===== config.mk =====
export PLATFORM = asap7
export DESIGN_NAME = indication_output_queue
export DESIGN_NICKNAME = d
export VERILOG_FILES = /design/src/rtl/indication_output_queue_pkg.sv /design/src/rtl/indication_output_queue_rr_arbiter.sv /design/src/rtl/indication_output_queue.sv
export SDC_FILE = /design/constraint.sdc
export NUM_CORES = 1
export LEC_CHECK = 0
export ABC_CLOCK_PERIOD_IN_PS = 1200
export BUFFER_PORTS_ARGS = -buffer_cell BUFx4_ASAP7_75t_R
export CORE_MARGIN = 2
export CORE_UTILIZATION = 35
export CORNER = BC
export CTS_CLUSTER_SIZE = 14
export DETAILED_ROUTE_END_ITERATION = 8
export SLEW_MARGIN = 20
export SYNTH_ARGS = -nofsm -noshare
export SYNTH_HDL_FRONTEND = slang
export SYNTH_SLANG_ARGS = --single-unit

===== constraint.sdc =====
# times in ps, capacitances in fF
create_clock -name CLK -period 1200 [get_ports CLK]
set_input_delay 180 -clock CLK [delete_from_list [all_inputs] [get_ports CLK]]
set_output_delay 180 -clock CLK [all_outputs]
set_load 2 [all_outputs]

===== src/rtl/indication_output_queue_pkg.sv =====
// rtl/indication_output_queue_pkg.sv - tag width, tag encoding and entry layout shared by the queue
package indication_output_queue_pkg;

  localparam int TAG_W      = 32;
  localparam int IND_DATA_W = 32;

  typedef logic [TAG_W-1:0] tag_t;

  // Word layout presented on the pipe side at the default field width: {v, meth, tag}.
  typedef struct packed {
    logic [IND_DATA_W-1:0] v;
    logic [IND_DATA_W-1:0] meth;
    tag_t                  tag;
  } ind_entry_t;

  function automatic tag_t encode_tag(input tag_t ch);
    return ch + tag_t'(1);
  endfunction

endpackage


===== src/rtl/indication_output_queue_rr_arbiter.sv =====
// rtl/indication_output_queue_rr_arbiter.sv - round-robin pick among requesting channels
// With no request the grant rests on ptr so the head-of-line channel sees ready.
module rr_arbiter #(
  parameter int NUM_CH = 2,
  parameter int PTR_W  = 1
) (
  input  logic [NUM_CH-1:0] req,
  input  logic [PTR_W-1:0]  ptr,
  output logic [PTR_W-1:0]  grant,
  output logic              grant_valid
);

  always_comb begin
    grant       = ptr;
    grant_valid = 1'b0;
    // Walk offsets from farthest to nearest so the channel closest to ptr wins last.
    for (int i = NUM_CH - 1; i >= 0; i--) begin
      for (int c = 0; c < NUM_CH; c++) begin
        if (req[c] && (((int'(ptr) + i) % NUM_CH) == c)) begin
          grant       = PTR_W'(c);
          grant_valid = 1'b1;
        end
      end
    end
  end

endmodule


===== src/rtl/indication_output_queue.sv =====
// rtl/indication_output_queue.sv - arbitrated indication channels into a circular queue feeding one pipe
// Optional IND_OUT_QUEUE_BYPASS_EN forwards a request straight through when the queue is empty.
module indication_output_queue
  import indication_output_queue_pkg::*;
#(
  parameter int NUM_CH = 2,
  parameter int DATA_W = 32,
  parameter int DEPTH  = 4
) (
  input  logic                      CLK,
  input  logic                      RST,
  input  logic [NUM_CH-1:0]         indication_heard__ENA,
  input  logic [NUM_CH*DATA_W-1:0]  indication_heard_meth,
  input  logic [NUM_CH*DATA_W-1:0]  indication_heard_v,
  output logic [NUM_CH-1:0]         indication_heard__RDY,
  output logic                      pipe_enq__ENA,
  output logic [2*DATA_W+TAG_W-1:0] pipe_enq_v,
  input  logic                      pipe_enq__RDY
);

  localparam int AW    = $clog2(DEPTH);
  localparam int PTR_W = (NUM_CH > 1) ? $clog2(NUM_CH) : 1;
  localparam int EW    = 2 * DATA_W + TAG_W;

  logic [AW:0]        wr_ptr;
  logic [AW:0]        rd_ptr;
  logic [PTR_W-1:0]   rr_ptr;
  logic [PTR_W-1:0]   grant;
  logic               grant_valid;
  logic [EW-1:0]      mem [DEPTH];

  logic               full;
  logic               empty;
  logic               accept;
  logic               dequeue;
  logic               bypass;
  logic               write_en;
  logic [DATA_W-1:0]  sel_meth;
  logic [DATA_W-1:0]  sel_v;
  logic [EW-1:0]      in_word;

  // The extra wrap bit separates full from empty when the indices coincide.
  assign empty = (wr_ptr == rd_ptr);
  assign full  = (wr_ptr[AW] != rd_ptr[AW]) && (wr_ptr[AW-1:0] == rd_ptr[AW-1:0]);

  rr_arbiter #(
    .NUM_CH (NUM_CH),
    .PTR_W  (PTR_W)
  ) u_arb (
    .req         (indication_heard__ENA),
    .ptr         (rr_ptr),
    .grant       (grant),
    .grant_valid (grant_valid)
  );

  always_comb begin
    sel_meth              = '0;
    sel_v                 = '0;
    indication_heard__RDY = '0;
    for (int c = 0; c < NUM_CH; c++) begin
      if (grant == PTR_W'(c)) begin
        sel_meth                 = indication_heard_meth[c*DATA_W +: DATA_W];
        sel_v                    = indication_heard_v[c*DATA_W +: DATA_W];
        indication_heard__RDY[c] = !RST && !full;
      end
    end
  end

  // grant_valid already implies the granted channel is requesting.
  assign accept  = grant_valid && !RST && !full;
  assign in_word = {sel_v, sel_meth, encode_tag(TAG_W'(grant))};
  assign dequeue = !empty && pipe_enq__RDY;

`ifdef IND_OUT_QUEUE_BYPASS_EN
  assign bypass = accept && empty && pipe_enq__RDY;
`else
  assign bypass = 1'b0;
`endif

  assign write_en      = accept && !bypass;
  assign pipe_enq__ENA = dequeue || bypass;
  assign pipe_enq_v    = dequeue ? mem[rd_ptr[AW-1:0]] : (bypass ? in_word : '0);

  always_ff @(posedge CLK or posedge RST) begin
    if (RST) begin
      wr_ptr <= '0;
      rd_ptr <= '0;
      rr_ptr <= '0;
      for (int i = 0; i < DEPTH; i++) begin
        mem[i] <= '0;
      end
    end else begin
      if (write_en) begin
        mem[wr_ptr[AW-1:0]] <= in_word;
        wr_ptr              <= wr_ptr + (AW+1)'(1);
      end
      if (dequeue) begin
        rd_ptr <= rd_ptr + (AW+1)'(1);
      end
      if (accept) begin
        rr_ptr <= (grant == PTR_W'(NUM_CH - 1)) ? '0 : grant + PTR_W'(1);
      end
    end
  end

endmodule


==> flow_metrics.env, run 1 <==
export IMPL_r2r_cells=7
export IMPL_ctsResizeCount=0
export IMPL_drt_iter0_drc=427
export IMPL_die_x_um=31.17
export IMPL_synthArstFlopShare=1.000
export IMPL_dr_wl_m3_um=3344
export IMPL_routedWlPerCell_um=2.924
export IMPL_netlist_area_um2=258.3
export IMPL_hpwl_um=4262
export IMPL_row_count=100
export IMPL_finalWirelength_um=6890
export IMPL_synth_compound_area_frac=0.3952
export IMPL_synthCells=1738
export IMPL_hold_depth=1
export IMPL_status="finished clean"
export IMPL_remaining_drc_errors=0
export IMPL_synth_comb_area_leader="compound AO/OA/AOI/OAI gates"
export IMPL_grt_pass1_vias=16582
export IMPL_final_min_clock_period_ps=638.2
export IMPL_drt_vias_per_instance=7.607
export IMPL_maxCapViolCount=0
export IMPL_grt_max_degree=122
export IMPL_m3_usage=0.1684
export IMPL_dr_pass1_iters=4
export IMPL_max_clock_freq_mhz=1567
export IMPL_clock_latency_ps=71
export IMPL_cp_slowest_cell="DFFASRHQNx1"
export IMPL_core_area_um2=731.9
export IMPL_ys_types=24
export IMPL_path_cells="BUFx3, XOR2x2, OA31x2, OA21x2, BUFx4"
export IMPL_synth_top_area_cell="DFFASRHQNx1"
export IMPL_max_stage_delay_ps=115
export IMPL_synth_avg_cell_area_um2=0.1486
export IMPL_boundaryPins=232
export IMPL_final_area_um2=294.7
export IMPL_final_setup_viol_count=0
export IMPL_drv_slew=0
export IMPL_cts_buffers=23
export IMPL_cts_tree="built"
export IMPL_synthAdderAreaFrac=0.001016
export IMPL_startpoint_type="flip-flop"
export IMPL_path_max_fanout=70
export IMPL_cpLargestDelayFamily="compound AO/OA/AOI/OAI gates"
export IMPL_crit_buf_inv=2
export IMPL_pre_cts_slack_ps=622.9
export IMPL_finalNonFillerCells=2356
export IMPL_wl_m4_um=688
export IMPL_dp_cells=2327
export IMPL_worst_slack_ps=561.8
export IMPL_synthXorXnorAreaFrac=0.005023
export IMPL_gp_congestion=0.5366
export IMPL_m2_length_um=2639
export IMPL_final_hold_violation_count=0
export IMPL_ys_warnings_count=1
export IMPL_initial_core_util=0.3529
export IMPL_yosys_top_cells_area="DFFASRHQNx1 (40%), OA31x2 (22%), AO21x1 (8.8%), OA211x2 (6.0%), INVx1 (4.6%)"
export IMPL_cts_hold_buf=0
export IMPL_synthSimpleGateAreaFrac=0.09606
export IMPL_fin_worst_skew_ps=8.226
export IMPL_htreeDepth=1
export IMPL_path_class="reg2out"
export IMPL_clockBufferDepth=3
export IMPL_drive_gt1_frac=0.4062
export IMPL_root_buffer="BUFx8"
export IMPL_cp_data_arrival_time_ps=458
export IMPL_m2_usage=0.1923
export IMPL_vias=17922
export IMPL_fin_setup_tns_ps=0
export IMPL_holdWs_ps=40.21
export IMPL_rsz0062_at_grt="no"
export IMPL_hp_class="reg2reg"
export IMPL_numClockSinks=271
export IMPL_busiest_layer="M2"
export IMPL_fillers=3551
export IMPL_cp_required_ps=1020
export IMPL_worstMarginPinSlew_ps=235.8
export IMPL_end_kind="primary output"
export IMPL_numPortBuffers=201
export IMPL_area_delta_synth_final_pct=14.07
export IMPL_p_leak_nw=131.7
export IMPL_grt_use_m4=0.02475
export IMPL_grt_usage=0.08224
export IMPL_fin_nets=2238
export IMPL_slew_headroom=0.2633
export IMPL_min_from="mem[192]$_DFFE_PP0P_"
export IMPL_vdd_drop_max_mv=2.972
export IMPL_synth_top_area_frac=0.3977
export IMPL_ys_flop_type="DFFASRHQNx1"
export IMPL_ant_nets=0
export IMPL_dieArea_um2=971.4
export IMPL_grt_overflow=0
export IMPL_grt_pass1_wl_um=10110
export IMPL_dpl_cell_area_um2=285.9
export IMPL_ys_ff_latch=271
export IMPL_diodes=0
export IMPL_cellPowerDensity_nw_per_um2=8342
export IMPL_path_clk_slew_ps=11
export IMPL_die_h_um=31.17
export IMPL_cts_setup_buffers=0
export IMPL_hold_end="mem[192]$_DFFE_PP0P_"
export IMPL_yosys_cell_count_top_type="DFFASRHQNx1"
export IMPL_startpoint="rd_ptr[0]$_DFFE_PP0P_"
export IMPL_r2r_end="mem[247]$_DFFE_PP0P_"
export IMPL_r2r_slack_ps=626
export IMPL_synth_commonest_cells="DFFASRHQNx1 (271), INVx1 (270), AO21x1 (261), OA31x2 (258)"
export IMPL_ys_seq_area_frac=0.3977
export IMPL_worstReg2RegStart="rd_ptr[0]$_DFFE_PP0P_"
export IMPL_post_route_period_util=0.5318
==> flip-flops by register name (all words and copies together), names as in the netlist <==
register	flops
mem	264
rd_ptr	3
rr_ptr	1
wr_ptr	3
==> metrics by stage <==
step           utilization  power, mW
6_report            0.4026      2.458
5_1_grt             0.4026      2.547
4_1_cts             0.4008      2.463
3_5_place_dp        0.3907      2.163
3_3_place_gp        0.3907      2.152
2_1_floorplan            -      1.945
==> cells by family (layout without fill, tap and decap cells) <==
group,count (synthesis),in the layout
AO/OA/AOI/OAI,723,723
buffers and inverters,451,519
AND/OR/NAND/NOR,281,281
flip-flops,271,271
XOR/XNOR,8,8
adder cells (fa/ha/maj),2,2
other,2,301
==> worst max path at each step <==
stage	cells after the start	end	slack, ps
2_1_floorplan	5	indication_heard__RDY[0]	106
3_3_place_gp	6	mem[249]$_DFFE_PP0P_	620
3_5_place_dp	6	mem[246]$_DFFE_PP0P_	623
4_1_cts	5	pipe_enq_v[50]	554
5_1_grt	5	pipe_enq_v[50]	534
6_report	5	pipe_enq_v[50]	562
==> layer usage <==
layer	vias up	part of all wire
M1	6317	-
M3	1095	0.49
M4	157	0.10
M5	0	0.032
M2	10353	0.38
M7	-	0
M6	0	0
==> worst register-to-register path: cells and delay by family, from the launching register on <==
family,cells,stage delay (ps)
AOI/OAI and AO/OA,3,152
DFF,1,115
buffers and inverters,3,247
xor gates and xnor gates,1,43
==> area by class of cell <==
| cell class | instances | area (um2) | area share |
|---|---|---|---|
| Clock inverter | 2 | 0.4957 | 0.001682 |
| Multi-Input combinational cell | 1014 | 128.5 | 0.4362 |
| Tap cell | 251 | 7.319 | 0.02484 |
| Timing Repair Buffer | 224 | 23.63 | 0.08021 |
| Clock buffer | 23 | 6.940 | 0.02355 |
| Tie cell | 301 | 13.17 | 0.04468 |
| Sequential cell | 271 | 102.7 | 0.3486 |
| Inverter | 270 | 11.85 | 0.04023 |
==> where the power goes <==
group | internal, mW | switching [mW]
combinational | 0.779 | 0.650
sequential | 0.624 | 0.107
clock | 0.166 | 0.132
==> cell usage in the layout, fill, tap and decap left out, types with 7 or more instances in the layout <==
master,count
AND2x2,130
OA211x2,132
BUFx4,201
BUFx16f,24
NAND2x1,133
TIEHIx1,271
OA31x2,258
TIELOx1,30
BUFx3,16
AO21x1,261
AND3x1,7
INVx1,268
DFFASRHQNx1,271
OA21x2,66
Note: power is estimated with default switching activity, not from simulation.
==> run 2: changes to the inputs <==
--- a/config.mk
+++ b/config.mk
@@ -5,7 +5,7 @@
 export SDC_FILE = /design/constraint.sdc
 export NUM_CORES = 1
 export LEC_CHECK = 0
-export ABC_CLOCK_PERIOD_IN_PS = 1200
+export ABC_CLOCK_PERIOD_IN_PS = 530
 export BUFFER_PORTS_ARGS = -buffer_cell BUFx4_ASAP7_75t_R
 export CORE_MARGIN = 2
 export CORE_UTILIZATION = 35
==> constraint.sdc (replaced) <==
# times in ps, capacitances in fF
create_clock -name CLK -period 530 [get_ports CLK]
set_input_delay 79.5 -clock CLK [delete_from_list [all_inputs] [get_ports CLK]]
set_output_delay 79.5 -clock CLK [all_outputs]
set_load 2 [all_outputs]
==> run 2 against run 1 <==
  * Cell area is 0.51% higher
  * Sequential share of layout area shrank 0.18 points
  * Setup slack got worse by 510 ps
  * Largest cell class unchanged
  * Largest power group unchanged
==> flow_metrics.env, run 2 (synthesized netlist as in run 1, its figures left out) <==
export IMPL_status="finished clean"
export IMPL_cts_buffers=23
export IMPL_vias=17950
export IMPL_fin_setup_tns_ps=0
export IMPL_rsz0062_at_grt="no"
export IMPL_end_kind="primary output"
export IMPL_pre_cts_slack_ps=142.0
export IMPL_drt_vias_per_instance=7.596
export IMPL_final_hold_violation_count=0
export IMPL_final_setup_viol_count=0
export IMPL_remaining_drc_errors=0
export IMPL_cp_data_arrival_time_ps=395
export IMPL_core_area_um2=731.9
export IMPL_die_x_um=31.17
export IMPL_r2r_cells=6
export IMPL_fin_nets=2245
export IMPL_startpoint_type="flip-flop"
export IMPL_r2r_end="mem[97]$_DFFE_PP0P_"
export IMPL_drv_slew=0
export IMPL_clockBufferDepth=3
export IMPL_r2r_slack_ps=174
export IMPL_largest_reg_flops=264
export IMPL_fillers=3548
export IMPL_worst_slack_ps=55.82
export IMPL_grt_usage=0.08191
export IMPL_numPortBuffers=201
export IMPL_fin_worst_skew_ps=7.677
export IMPL_dr_pass1_iters=5
export IMPL_root_buffer="BUFx8"
export IMPL_grt_pass1_vias=16487
export IMPL_path_max_fanout=112
export IMPL_final_min_clock_period_ps=474.2
export IMPL_drive_gt1_frac=0.4081
export IMPL_slew_headroom=0.2843
export IMPL_post_route_period_util=0.8947
export IMPL_finalWirelength_um=6864
export IMPL_ctsResizeCount=0
export IMPL_dpl_cell_area_um2=287.3
export IMPL_cp_required_ps=451
export IMPL_largestRegisters="mem x264, rd_ptr x3, wr_ptr x3"
export IMPL_drt_iter0_drc=322
export IMPL_grt_overflow=0
export IMPL_initial_core_util=0.3529
export IMPL_gp_congestion=0.5486
export IMPL_boundaryPins=232
export IMPL_cts_hold_buf=0
export IMPL_grt_pass1_wl_um=10100
export IMPL_path_class="reg2out"
export IMPL_cts_tree="built"
export IMPL_path_clk_slew_ps=10
export IMPL_dieArea_um2=971.4
export IMPL_hp_class="in2async"
export IMPL_diodes=0
export IMPL_worstReg2RegStart="rd_ptr[0]$_DFFE_PP0P_"
export IMPL_die_h_um=31.17
export IMPL_maxCapViolCount=0
export IMPL_clock_latency_ps=71
export IMPL_ant_nets=0
export IMPL_row_count=100
export IMPL_hpwl_um=4262
export IMPL_mostFrequentLayoutCells="DFFASRHQNx1 (271), TIEHIx1 (271), INVx1 (268), AO21x1 (261), OA31x2 (258)"
export IMPL_final_area_um2=296.2
export IMPL_numClockSinks=271
export IMPL_area_delta_synth_final_pct=14.65
export IMPL_worstMarginPinSlew_ps=229.0
export IMPL_fin_total_pwr_mw=5.557
export IMPL_routedWlPerCell_um=2.905
export IMPL_cellPowerDensity_nw_per_um2=18760
export IMPL_holdWs_ps=19.77
export IMPL_grt_max_degree=266
export IMPL_cts_setup_buffers=0
export IMPL_htreeDepth=1
export IMPL_max_clock_freq_mhz=2109
export IMPL_p_leak_nw=133.8
export IMPL_top_register="mem"
export IMPL_vdd_drop_max_mv=5.481
[run 2: critical path, cell delays in order (launching register included)]
cell and delay (ps):
DFFASRHQNx1 98, XOR2x2 49, OA31x2 31, BUFx6f 29, AND2x2 33, BUFx4 19
[run 2: metrics by stage]
| stage | utilization | instances |
|---|---|---|
| finish | 0.4047 | 2363 |
| global placement | 0.3926 | 2334 |
| global route | 0.4047 | 2363 |
| detailed placement | 0.3926 | 2334 |
| CTS | 0.4027 | 2359 |
| floorplan | - | 2037 |
[run 2: how the worst max path moves through the flow]
| stage | endpoint | slack (ps) | from |
|---|---|---|---|
| 2_1_floorplan | indication_heard__RDY[0] | 59 | RST |
| 3_3_place_gp | pipe_enq_v[69] | 145 | rd_ptr[0]$_DFFE_PP0P_ |
| 3_5_place_dp | pipe_enq_v[67] | 142 | rd_ptr[0]$_DFFE_PP0P_ |
| 4_1_cts | pipe_enq_v[69] | 64 | rd_ptr[0]$_DFFE_PP0P_ |
| 5_1_grt | indication_heard__RDY[0] | 44 | rd_ptr[0]$_DFFE_PP0P_ |
| 6_report | indication_heard__RDY[0] | 56 | rd_ptr[0]$_DFFE_PP0P_ |
[run 2: power by group]
part	leakage, nW	internal, mW	switching (mW)	total (mW)
Combinational	93.6	1.76	1.48	3.24
Clock	7.23	0.376	0.300	0.676
Sequential	32.9	1.41	0.226	1.64
[run 2: final cells by class]
class	instances	area (um2)	share of cell area
inverters	270	11.88	0.04012
well taps	251	7.319	0.02471
repair buffers	231	25.12	0.08482
multi-input cells	1014	128.5	0.4339
clock buffers	23	6.940	0.02343
flip-flops and latches	271	102.7	0.3469
clock inverters	2	0.4957	0.001674
tie cells	301	13.17	0.04445
[run 2: routing by layer]
metal,track usage,wire length (um),up-vias
M4,0.02629,746,158
M2,0.1958,2625,10338
M5,0.01652,241,0
M6,0,0,0
M3,0.1619,3250,1124
M7,0,0,-
M1,-,-,6330
